**config.mk**
```make
export PLATFORM = ihp-sg13g2
export DESIGN_NAME = input_ram_ctrl
export DESIGN_NICKNAME = d
export VERILOG_FILES = /design/src/rtl/snn_pkg.sv /design/src/rtl/byte_unpacker.sv /design/src/rtl/input_ram_ctrl.sv
export SDC_FILE = /design/constraint.sdc
export NUM_CORES = 1
export LEC_CHECK = 0
export CAP_MARGIN = 20
export CELL_PAD_IN_SITES_DETAIL_PLACEMENT = 0
export CELL_PAD_IN_SITES_GLOBAL_PLACEMENT = 1
export CORE_ASPECT_RATIO = 1.2
export CORE_MARGIN = 20
export CORE_UTILIZATION = 45
export DETAILED_ROUTE_END_ITERATION = 10
export DONT_BUFFER_PORTS = 1
export GPL_TIMING_DRIVEN = 1
export PLACE_DENSITY = 0.74
export SYNTH_ARGS = -nofsm -noshare
export SYNTH_HDL_FRONTEND = slang
export SYNTH_SLANG_ARGS = --single-unit
export TNS_END_PERCENT = 100
```
**constraint.sdc**
```tcl
create_clock -name clk -period 1.4 [get_ports clk]
set_input_delay 0.07 -clock clk [delete_from_list [all_inputs] [get_ports clk]]
set_output_delay 0.07 -clock clk [all_outputs]
set_load 0.03 [all_outputs]
```
**src/rtl/snn_pkg.sv**
```systemverilog
// Shared types and defaults for the SNN input path.
// Holds the controller state enum and default frame geometry.
package snn_pkg;

  typedef enum logic [1:0] {
    LOAD,
    UNPACK,
    START,
    RUN
  } state_t;

  localparam int PIXELS_DEF = 784;
  localparam int ADDR_W_DEF = 10;
  localparam int DIGIT_W    = 4;

endpackage

```
**src/rtl/byte_unpacker.sv**
```systemverilog
// Byte-to-bit unpacker: shift register, bit counter, one-byte hold.
// Ports: rx byte/strobe in; phase controls from the FSM; bit stream,
//        byte_done/byte_load handshakes and a drop pulse out.
module byte_unpacker (
  input  logic       clk,
  input  logic       rst,
  input  logic [7:0] rx_data,
  input  logic       rx_rdy,
  input  logic       idle,
  input  logic       shift_en,
  input  logic       frame_end,
  input  logic       flush,
  output logic       bit_d,
  output logic       bit_vld,
  output logic       byte_done,
  output logic       byte_load,
  output logic       drop
);

  logic [7:0] sreg;
  logic [7:0] hold;
  logic       hold_full;
  logic [2:0] cnt;
  logic       want;
  logic       rx_open;
  logic       hold_store;

  assign bit_vld   = shift_en;
  assign bit_d     = sreg[0];
  assign byte_done = shift_en && (cnt == 3'd7);
  assign want      = hold_full || rx_rdy;
  assign rx_open   = idle || shift_en;

  // A byte starts unpacking from LOAD, or back-to-back at the end
  // of a byte unless that byte closes the frame.
  assign byte_load = want && (idle || (byte_done && !frame_end));

  always_comb begin
    hold_store = 1'b0;
    drop       = 1'b0;
    if (rx_rdy) begin
      if (byte_load && !hold_full) begin
        // incoming byte goes straight into the shift register
        hold_store = 1'b0;
      end else if (rx_open && (!hold_full || byte_load)) begin
        hold_store = 1'b1;
      end else begin
        drop = 1'b1;
      end
    end
    // a byte still held when the core starts is lost
    if (flush && hold_full) begin
      drop = 1'b1;
    end
  end

  always_ff @(posedge clk or posedge rst) begin
    if (rst) begin
      hold      <= '0;
      hold_full <= 1'b0;
    end else if (flush) begin
      hold_full <= 1'b0;
    end else if (hold_store) begin
      hold      <= rx_data;
      hold_full <= 1'b1;
    end else if (byte_load && hold_full) begin
      hold_full <= 1'b0;
    end
  end

  always_ff @(posedge clk or posedge rst) begin
    if (rst) begin
      sreg <= '0;
      cnt  <= '0;
    end else if (byte_load) begin
      sreg <= hold_full ? hold : rx_data;
      cnt  <= '0;
    end else if (shift_en) begin
      sreg <= {1'b0, sreg[7:1]};
      cnt  <= cnt + 3'd1;
    end
  end

endmodule

```
**src/rtl/input_ram_ctrl.sv**
```systemverilog
// Input image RAM sequencer: unpacks UART bytes into the bit RAM,
// starts snn_core, hands it the address port and latches the digit.
// Ports: UART rx in, core addr/done/digit in; RAM addr/we/d,
//        core_start, digit/digit_vld, busy and sticky overrun out.
module input_ram_ctrl
  import snn_pkg::*;
#(
  parameter int PIXELS = PIXELS_DEF,
  parameter int ADDR_W = ADDR_W_DEF
) (
  input  logic               clk,
  input  logic               rst,
  input  logic [7:0]         rx_data,
  input  logic               rx_rdy,
  input  logic [ADDR_W-1:0]  core_addr,
  input  logic               core_done,
  input  logic [DIGIT_W-1:0] core_digit,
  output logic [ADDR_W-1:0]  ram_addr,
  output logic               ram_we,
  output logic               ram_d,
  output logic               core_start,
  output logic [DIGIT_W-1:0] digit,
  output logic               digit_vld,
  output logic               busy,
  output logic               overrun
);

  state_t            state;
  state_t            nxt;
  logic [ADDR_W-1:0] ptr;
  logic              frame_end;
  logic              bit_d;
  logic              bit_vld;
  logic              byte_done;
  logic              byte_load;
  logic              drop;

  assign frame_end = (ptr == ADDR_W'(PIXELS - 1));

  byte_unpacker u_unp (
    .clk       (clk),
    .rst       (rst),
    .rx_data   (rx_data),
    .rx_rdy    (rx_rdy),
    .idle      (state == LOAD),
    .shift_en  (state == UNPACK),
    .frame_end (frame_end),
    .flush     (state == START),
    .bit_d     (bit_d),
    .bit_vld   (bit_vld),
    .byte_done (byte_done),
    .byte_load (byte_load),
    .drop      (drop)
  );

  always_ff @(posedge clk or posedge rst) begin
    if (rst) begin
      state <= LOAD;
    end else begin
      state <= nxt;
    end
  end

  always_comb begin
    nxt = state;
    unique case (state)
      LOAD: begin
        if (byte_load) nxt = UNPACK;
      end
      UNPACK: begin
        if (byte_done) begin
          if (frame_end)       nxt = START;
          else if (!byte_load) nxt = LOAD;
        end
      end
      START: begin
        nxt = RUN;
      end
      RUN: begin
        if (core_done) nxt = LOAD;
      end
      default: nxt = LOAD;
    endcase
  end

  // pointer wraps to 0 on the last pixel, ready for the next frame
  always_ff @(posedge clk or posedge rst) begin
    if (rst) begin
      ptr <= '0;
    end else if (state == UNPACK) begin
      ptr <= frame_end ? '0 : ptr + 1'b1;
    end
  end

  always_ff @(posedge clk or posedge rst) begin
    if (rst) begin
      overrun <= 1'b0;
    end else if (drop) begin
      overrun <= 1'b1;
    end
  end

  always_ff @(posedge clk or posedge rst) begin
    if (rst) begin
      digit     <= '0;
      digit_vld <= 1'b0;
    end else begin
      digit_vld <= 1'b0;
      if (state == RUN && core_done) begin
        digit     <= core_digit;
        digit_vld <= 1'b1;
      end
    end
  end

  assign ram_addr   = (state == RUN) ? core_addr : ptr;
  assign ram_we     = bit_vld;
  assign ram_d      = bit_d;
  assign core_start = (state == START);
  assign busy       = (state != LOAD);

endmodule

```
==> results of run 1 <==
-- cell usage in the layout, fill, tap and decap left out, types with 4 or more instances in the layout --
cell and instances:
nor3_1 4, a221oi_1 4, buf_2 6, dfrbpq_1 38, o21ai_1 4, and2_1 8, nor2_1 5, buf_4 10
xnor2_1 9, nand2_1 21, buf_1 18, a22oi_1 10, a21o_1 7, nand3_1 5, mux2_1 22, dlygate4sd3_1 14
inv_1 14
-- logic make-up after synthesis --
logic type      synth area share (%)
compound gates                  9.04
flops                           52.8
xor+xnor                        4.94
mux                             11.9
simple gates                    17.1
buf+inv                         4.27
-- worst min-delay path by stage --
stage                    end  depth (start not counted)        from  slack (ns)
6_report            state[1]                          3   core_done        0.02
5_1_grt             state[0]                          2   core_done       0.005
4_1_cts        u_unp.sreg[3]                          2  rx_data[3]       0.002
3_5_place_dp         overrun                          2      rx_rdy        0.19
3_3_place_gp         overrun                          2      rx_rdy        0.19
2_1_floorplan        overrun                          2      rx_rdy        0.18
-- stage by stage --
stage	total power [uW]	std cells	area (um^2)	setup WS [ns]	hold slack [ns]
4_1_cts	3450	227	4000	0.0633	0.00235
2_1_floorplan	2740	188	3530	0.190	0.179
3_5_place_dp	2940	203	3640	0.0162	0.192
3_3_place_gp	2910	203	3640	0.0313	0.186
5_1_grt	3590	228	4020	0.00221	0.00532
6_report	3430	228	4020	0.0778	0.0179
-- state kept, by name, indices dropped and copies added, names as in the netlist --
name and flops:
u_unp.sreg 8, u_unp.hold_full 1, digit 4, u_unp.cnt 3, u_unp.hold 8, digit_vld 1
overrun 1, ptr 10, state 2
-- layer usage --
| layer | vias to the layer above | track usage (%) |
|---|---|---|
| Metal4 | 2 | 0 |
| Metal1 | 766 | - |
| Metal5 | - | 0 |
| Metal2 | 686 | 15.0 |
| Metal3 | 24 | 8.37 |
-- repair_timing --
item	CTS	global route
pin swaps	0	1
hold buffers	13	1
endpoints found under the setup margin	1	11
resized for setup	1	2
endpoints found under the hold margin	17	1
-- where the power goes --
part           total [uW]  switching [uW]  internal [uW]
clock network         478             239            239
registers            2100             150           1950
logic                 851             432            419
-- area by class of cell --
cell class	count	area, um^2
Fill cell	395	3300
Sequential cell	38	1860
Multi-Input combinational cell	128	1520
Timing Repair Buffer	39	428
Clock buffer	9	131
Inverter	12	65.3
Clock inverter	2	10.9
-- critical path: cells and delay by family, from the launching register on --
family | cells | cell delay (ns)
AOI/OAI and AO/OA | 3 | 0.53
and+or+nand+nor | 2 | 0.45
DFF | 1 | 0.24
==> results.yml, run 1 <==
setup_path:
  critPathCapture: "u_unp.sreg[4]"
  crit_start: "u_unp.cnt[0]"
  r2r_slack_ns: 0.08
  required_ns: 1.51
  crit_top_cell: "a21o_1"
  reg2reg_depth: 5
  cp-start-kind: "flip-flop"
  endpoint_kind: "flip-flop"
  worstPathArrival_ns: 1.44
  worstSetupPathType: "flip-flop to flip-flop"
  slowest_delay_ns: 0.29
  r2r-end: "u_unp.sreg[4]"
  path_max_fanout: 8
  r2r_start: "u_unp.cnt[0]"
  worst_path_max_delay_cell: "nor3_2"
  cp_cell_sequence: "nand3_1 -> a21o_1 -> nor3_2 -> a221oi_1 -> a21o_1"
synth:
  synth.net_count: 214
  netlist.top_cell.by_area: "dfrbpq_1"
  syn_inst: 188
  syn_area_per_cell_um2: 18.8
  synth_top_area_share_pct: 52.8
  yosysWarnings: 1
  ys.flop_type: "dfrbpq_1"
  netlist_area_mm2: 0.00353
  synth.top_cells.by_area: "dfrbpq_1, mux2_1, nand2_1"
  yosysMostFrequentCell: "dfrbpq_1"
  ys_types: 31
  ys_ff_latch: 38
  yosysSeqAreaShare_pct: 52.8
  synth_top_cells_by_count: "dfrbpq_1, mux2_1, nand2_1"
grt:
  grt_pass1_wl_mm: 10.2
  overflow: 0
  grt_max_degree: 9
  grt_pass1_vias: 1525
  grt_use_total_pct: 5.68
  antenna_found_initial: 0
finish:
  nNetsFinal: 254
  areaGrowthSynthToFinish_pct: 13.8
  diodes: 0
  drive_above_1_share_pct: 10.1
  final_core_utilization_pct: 54.9
clock_network:
  cts_setup_buffers: 0
  root_buffer: "buf_4"
  cts_buffer_depth: 2
  cts_tree: "done"
  clk_latency_ns: 0.22
  cts.sinks: 38
  htreeDepth: 3
  clk_pin_slew_worst_paths_ns: 0.04
  cts_buffers: 9
drt:
  via_count: 1478
  drtIter0Drc: 78
  wl_per_cell_um: 29.1
  wl_metal2_mm: 3.80
  routed_wl_mm: 6.64
  metal4WireLength_um: 78
  viasPerCell: 6.48
  highest_layer: "Metal5"
  drtAntennaViolNets: 0
  drcViolationCount: 0
  drt-pass1-iter-count: 4
  route.metal3.wl_mm: 2.75
sta:
  slew_headroom_pct: 87.2
  finalCriticalPeriod_ns: 1.32
  finalSetupViolations: 0
  period_share_pct: 94.4
  tns_ns: 0
  finalClockSkew_ns: 0.00513
  worst_pin_slew_ns: 0.322
  rsz0062_at_grt: "no"
  drv_fanout: 0
  hold_viol_final: 0
  maxSlewViolCount: 0
  timing.fmax_ghz: 0.756
power_and_ir_drop:
  pwr_density_cell_mw_per_mm2: 854
  power.static_leakage_uw: 0.229
  peakVddDrop_mv: 8.26
place:
  gp_congestion: 0.481
  dp_hpwl_mm: 5.09
  io_buffers: 0
floorplan:
  boundaryPins: 46
  taps: 0
  start_util_pct: 48.2
  rows: 24
  die_h_um: 137
  dieArea_mm2: 0.0166
  die_x_um: 121
  coreArea_mm2: 0.00732
run_status:
  status: "complete, no violations"
job:
  drv_cap: 0
hold_path:
  hp-class: "input pin to flip-flop"
Note: power is estimated with default switching activity, not from simulation.
==> run 2: changes to the inputs <==
- ABC_AREA: not set -> 1
- CTS_CLUSTER_DIAMETER: not set -> 150
- PLACE_DENSITY: 0.74 -> 0.76
- SETUP_SLACK_MARGIN: not set -> 0.2
==> results.yml, run 2 <==
finish:
  areaGrowthSynthToFinish_pct: 22.6
  nFillCells: 427
  layout_commonest_cell: "buf_1"
  top_regs: "ptr (10), u_unp.hold (8), u_unp.sreg (8)"
  fin_area_mm2: 0.00435
  diodes: 0
  drive_above_1_share_pct: 22.1
  nNetsFinal: 316
  multi_input_area_mm2: 0.00158
  final_core_utilization_pct: 57.0
  seq_area_mm2: 0.00188
  largest_reg_flops: 10
  regMostFlops: "ptr"
  final_cell_mix: "buf_1, nand2_1, nor2_1, dfrbpq_1, inv_1"
synth:
  netlist_area_mm2: 0.00354
  syn_area_per_cell_um2: 16.0
  synth.top_cells.by_area: "dfrbpq_1, nand2_1, nor2_1"
  ys_types: 25
  synth.net_count: 247
  ys.flop_type: "dfrbpq_1"
  synth_top_area_share_pct: 52.5
  ys_ff_latch: 38
  syn_inst: 221
  yosysSeqAreaShare_pct: 52.5
  yosysMostFrequentCell: "nand2_1"
  yosysWarnings: 1
  synth_top_cells_by_count: "nand2_1, dfrbpq_1, nor2_1"
  netlist.top_cell.by_area: "dfrbpq_1"
grt:
  grt_pass1_wl_mm: 10.2
  grt_use_total_pct: 5.61
  antenna_found_initial: 0
  overflow: 0
  grt_max_degree: 10
  grt_pass1_vias: 1564
sta:
  maxSlewViolCount: 0
  timing.fmax_ghz: 0.860
  slew_headroom_pct: 87.8
  finalClockSkew_ns: 0.00511
  drv_fanout: 0
  timing.hold.ws_ns: 0.00727
  hold_viol_final: 0
  finalSetupViolations: 0
  period_share_pct: 83.0
  tns_ns: 0
  worst_pin_slew_ns: 0.305
  finalCriticalPeriod_ns: 1.16
  fin_ws_ns: 0.238
  rsz0062_at_grt: "yes"
setup_path:
  slowest_delay_ns: 0.21
  worstPathArrival_ns: 1.27
  cp_cell_sequence: "nand2_2 -> nor2_2 -> nand3_1 -> nand2_2 -> nand2_2 -> nand3_1 -> buf_4 -> buf_8 -> nand4_1 -> nand2_2"
  path_delay_family: "simple AND/OR/NAND/NOR gates"
  endpoint_kind: "flip-flop"
  reg2reg_depth: 10
  worstSetupPathType: "flip-flop to flip-flop"
  required_ns: 1.51
  worst_path_max_delay_cell: "dfrbpq_2"
  critical_path_depth: 10
  cp-start-kind: "flip-flop"
  path_max_fanout: 6
  path_buf_inv: 2
  crit_top_cell: "nand2_2"
clock_network:
  cts.sinks: 38
  cts_tree: "done"
  htreeDepth: 3
  root_buffer: "buf_4"
  clk_pin_slew_worst_paths_ns: 0.04
  clk_latency_ns: 0.23
  cts_buffer_depth: 2
  cts_buffers: 9
power_and_ir_drop:
  p_switching_uw: 1150
  power.static_leakage_uw: 0.230
  pwr-share-seq_pct: 57.4
  peakVddDrop_mv: 9.81
  p_sw_share_pct: 29.3
  pwr_density_cell_mw_per_mm2: 906
  intPower_uw: 2780
  p_clk_share_pct: 12.4
  power_frac_comb_pct: 30.2
place:
  place_area_mm2: 0.00365
  gp_congestion: 0.499
  place_ws_ns: 0.0458
  io_buffers: 0
  dp_hpwl_mm: 4.94
floorplan:
  die_x_um: 121
  rows: 25
  boundaryPins: 46
  coreArea_mm2: 0.00762
  start_util_pct: 46.5
  die_h_um: 137
  dieArea_mm2: 0.0166
  taps: 0
drt:
  via_count: 1599
  wl_per_cell_um: 23.7
  drtIter0Drc: 53
  metal4WireLength_um: 116
  drcViolationCount: 0
  routed_wl_mm: 6.86
  drt-pass1-iter-count: 5
  route.metal3.wl_mm: 2.75
  wl_metal2_mm: 4.00
  viasPerCell: 5.51
  drtAntennaViolNets: 0
hold_path:
  hp-class: "input pin to flip-flop"
  holdPathStages: 2
job:
  drv_cap: 0
run_status:
  status: "complete, no violations"
run 2: worst register-to-register path, delay by kind of cell, from the launching register on:
| kind | cells | stage delay [ns] |
|---|---|---|
| AND/OR/NAND/NOR | 8 | 0.62 |
| buffers and inverters | 2 | 0.22 |
| flip-flops | 1 | 0.21 |
run 2: what timing repair did:
action                                  CTS  global route
gates resized for setup                  12            28
gates cloned                              0             0
setup buffers                            13            14
endpoints found under the setup margin   26            30
pin swaps                                 4            12
hold buffers                             13             0
endpoints found under the hold margin    16             0
run 2: kinds of logic (layout without fill, tap and decap cells):
kind of cell           count (synthesis)  after routing  share of synthesized area (%)
AO/OA/AOI/OAI                         20             20                           5.27
XOR/XNOR                               9              9                           3.69
buffers and inverters                 23             92                           4.66
flip-flops                            38             38                           52.5
multiplexers                          11             11                           5.63
AND/OR/NAND/NOR                      120            120                           28.2
run 2: metal layers:
| layer | vias to the layer above | track usage [%] | share of wire, % |
|---|---|---|---|
| Metal1 | 891 | - | - |
| Metal2 | 691 | 14.9 | 58 |
| Metal3 | 17 | 8.17 | 40 |
| Metal4 | 0 | 0 | 1.7 |
| Metal5 | - | 0 | 0 |
run 2: stage by stage:
step / power, uW / std cells
final: 3940 / 290
after global routing: 4150 / 290
after CTS: 3830 / 275
after detailed placement: 3270 / 238
after global placement: 3260 / 238
after floorplan: 3010 / 221
run 2: power by group through the flow:
| stage | registers [uW] | logic [uW] | clock network [uW] |
|---|---|---|---|
| 6_report | 2260 | 1190 | 488 |
| 3_5_place_dp | 2260 | 1010 | 0 |
| 5_1_grt | 2300 | 1310 | 546 |
| 4_1_cts | 2250 | 1080 | 497 |
| 2_1_floorplan | 2220 | 792 | 0 |
| 3_3_place_gp | 2260 | 1000 | 0 |
run 2: area by class of cell:
type,count,share of cell area [%]
Sequential cell,38,43.3
Clock buffer,9,3.01
Inverter,18,2.67
Timing Repair Buffer,63,14.4
Multi-Input combinational cell,160,36.4
Clock inverter,2,0.251
run 2: final timing paths:
path / startpoint / slack [ns] / end
setup reg to reg: ptr[3] / 0.24 / u_unp.hold[4]
hold / removal: rx_data[7] / 0.007 / u_unp.sreg[7]
min in group asynchronous: rst / 0.13 / u_unp.sreg[4]
hold reg to reg: u_unp.hold[1] / 0.29 / u_unp.hold[1]
setup / recovery: ptr[3] / 0.24 / u_unp.hold[4]
max in group asynchronous: rst / 0.85 / u_unp.hold[2]
==> run 3: changes to the inputs <==
- clock period: 1.4 -> 1.1 ns (I/O delays scaled with it)
==> results.yml, run 3 (synthesis results as in run 2) <==
clock_network:
  clk_pin_slew_worst_paths_ns: 0.05
  root_buffer: "buf_4"
  cts_buffer_depth: 2
  htreeDepth: 3
  cts.sinks: 38
  clk_latency_ns: 0.22
  cts_tree: "done"
  cts_buffers: 9
setup_path:
  worst_path_max_delay_cell: "dfrbpq_2"
  crit_start: "ptr[1]"
  critPathCapture: "u_unp.hold[1]"
  required_ns: 1.20
  path_max_fanout: 6
  worstPathArrival_ns: 1.28
  r2r_start: "ptr[1]"
  cp_cell_sequence: "nand2_2 -> nor2_2 -> nand3_1 -> nand2_2 -> nand2_2 -> nor2_2 -> nor2_2 -> nand3_1 -> buf_4 -> nand2_1 -> nand2_1"
  slowest_delay_ns: 0.19
  critical_path_depth: 11
  endpoint_kind: "flip-flop"
  reg2reg_depth: 11
  path_delay_family: "simple AND/OR/NAND/NOR gates"
  r2r_slack_ns: -0.09
  path_buf_inv: 1
  worstSetupPathType: "flip-flop to flip-flop"
  r2r-end: "u_unp.hold[1]"
  cp-start-kind: "flip-flop"
sta:
  slew_headroom_pct: 91.2
  period_share_pct: 108
  hold_viol_final: 8
  fin_ws_ns: -0.0854
  worst_pin_slew_ns: 0.222
  timing.hold.ws_ns: -0.0601
  finalClockSkew_ns: 0.00690
  timing.fmax_ghz: 0.844
  drv_fanout: 0
  rsz0062_at_grt: "yes"
  finalCriticalPeriod_ns: 1.19
  maxSlewViolCount: 0
  finalSetupViolations: 23
power_and_ir_drop:
  finalPower_uw: 5510
  power.static_leakage_uw: 0.197
  peakVddDrop_mv: 10.7
  pwr_density_cell_mw_per_mm2: 1110
drt:
  drtIter0Drc: 82
  wl_per_cell_um: 22.5
  routed_wl_mm: 7.55
  drcViolationCount: 0
  drtAntennaViolNets: 0
  viasPerCell: 5.22
  drt-pass1-iter-count: 4
  via_count: 1750
hold_path:
  hp-class: "input pin to flip-flop"
  min-delay-start: "rx_rdy"
finish:
  final_core_utilization_pct: 64.9
  largest_reg_flops: 10
  nNetsFinal: 356
  fin_area_mm2: 0.00495
  layout_commonest_cell: "buf_1"
  top_regs: "ptr (10), u_unp.hold (8), u_unp.sreg (8)"
  regMostFlops: "ptr"
  drive_above_1_share_pct: 32.2
  final_cell_mix: "buf_1, nand2_1, dfrbpq_1"
  diodes: 0
  areaGrowthSynthToFinish_pct: 39.6
floorplan:
  die_x_um: 121
  coreArea_mm2: 0.00762
  taps: 0
  boundaryPins: 46
  start_util_pct: 46.5
  rows: 25
  die_h_um: 137
  dieArea_mm2: 0.0166
grt:
  grt_use_total_pct: 6.22
  grt_max_degree: 13
  grt_pass1_vias: 1750
  overflow: 0
  grt_pass1_wl_mm: 11.3
  antenna_found_initial: 0
place:
  dp_hpwl_mm: 5.31
  io_buffers: 0
  gp_congestion: 0.493
  place_area_mm2: 0.00398
job:
  drv_cap: 0
run_status:
  violations: "negative hold slack, negative setup slack"
  status: "finished with violations"
run 3: changes by cell type in the layout (fill, tap and decap cells not counted), moves of 6 or more:
cell    delta
nor2_2     +6
mux2_2     +7
buf_2      +7
mux2_1     -7
buf_1     +27
nor2_1     -6
run 3: worst min path at each step:
stage / slack, ns / to / cells past startpoint
5_1_grt: -0.07 / u_unp.hold[6] / 2
3_3_place_gp: 0.17 / u_unp.hold[3] / 2
3_5_place_dp: 0.17 / u_unp.hold[4] / 2
6_report: -0.06 / u_unp.hold[0] / 2
4_1_cts: -0.06 / u_unp.hold[0] / 2
2_1_floorplan: 0.17 / u_unp.sreg[2] / 2
run 3: layout make-up:
cell class / instances / area (um^2)
Clock inverter: 2 / 10.9
Timing Repair Buffer: 103 / 1080
Multi-Input combinational cell: 160 / 1690
Sequential cell: 38 / 1870
Clock buffer: 14 / 167
Fill cell: 407 / 2670
Inverter: 18 / 127
run 3: worst register-to-register path: stages, from the launching register on:
cell      delay [ns]
dfrbpq_2        0.19
nand2_2         0.05
nor2_2          0.07
nand3_1         0.15
nand2_2         0.06
nand2_2         0.09
nor2_2          0.10
nor2_2          0.05
nand3_1         0.06
buf_4           0.13
nand2_1         0.07
nand2_1         0.04
run 3: what timing repair did:
item,CTS,global route
resized for setup,46,28
pin swaps,14,18
setup buffers,20,11
setup endpoints to repair,41,40
hold buffers,14,1
endpoints found under the hold margin,19,9
run 3: layer usage:
| metal | vias to the layer above | wire (um) | global-route usage (%) |
|---|---|---|---|
| Metal1 | 973 | - | - |
| Metal4 | 0 | 184 | 0 |
| Metal2 | 740 | 4350 | 17.2 |
| Metal3 | 37 | 3020 | 8.57 |
| Metal5 | - | 0 | 0 |
run 3: power by group:
group	switching, uW	internal, uW	total [uW]
Clock	316	356	672
Combinational	1080	923	2000
Sequential	235	2600	2840
Total	1630	3880	5510
run 3: stage by stage:
| stage | std cells | setup WS [ns] | hold slack (ns) | TNS (ns) |
|---|---|---|---|---|
| final | 335 | -0.0854 | -0.0601 | -0.854 |
| after CTS | 323 | -0.0304 | -0.0642 | -0.245 |
| after detailed placement | 273 | -0.103 | 0.174 | -0.962 |
| after global placement | 273 | -0.0641 | 0.169 | -0.469 |
| after global routing | 335 | -0.177 | -0.0678 | -3.33 |
| after floorplan | 221 | -0.0737 | 0.166 | -0.119 |
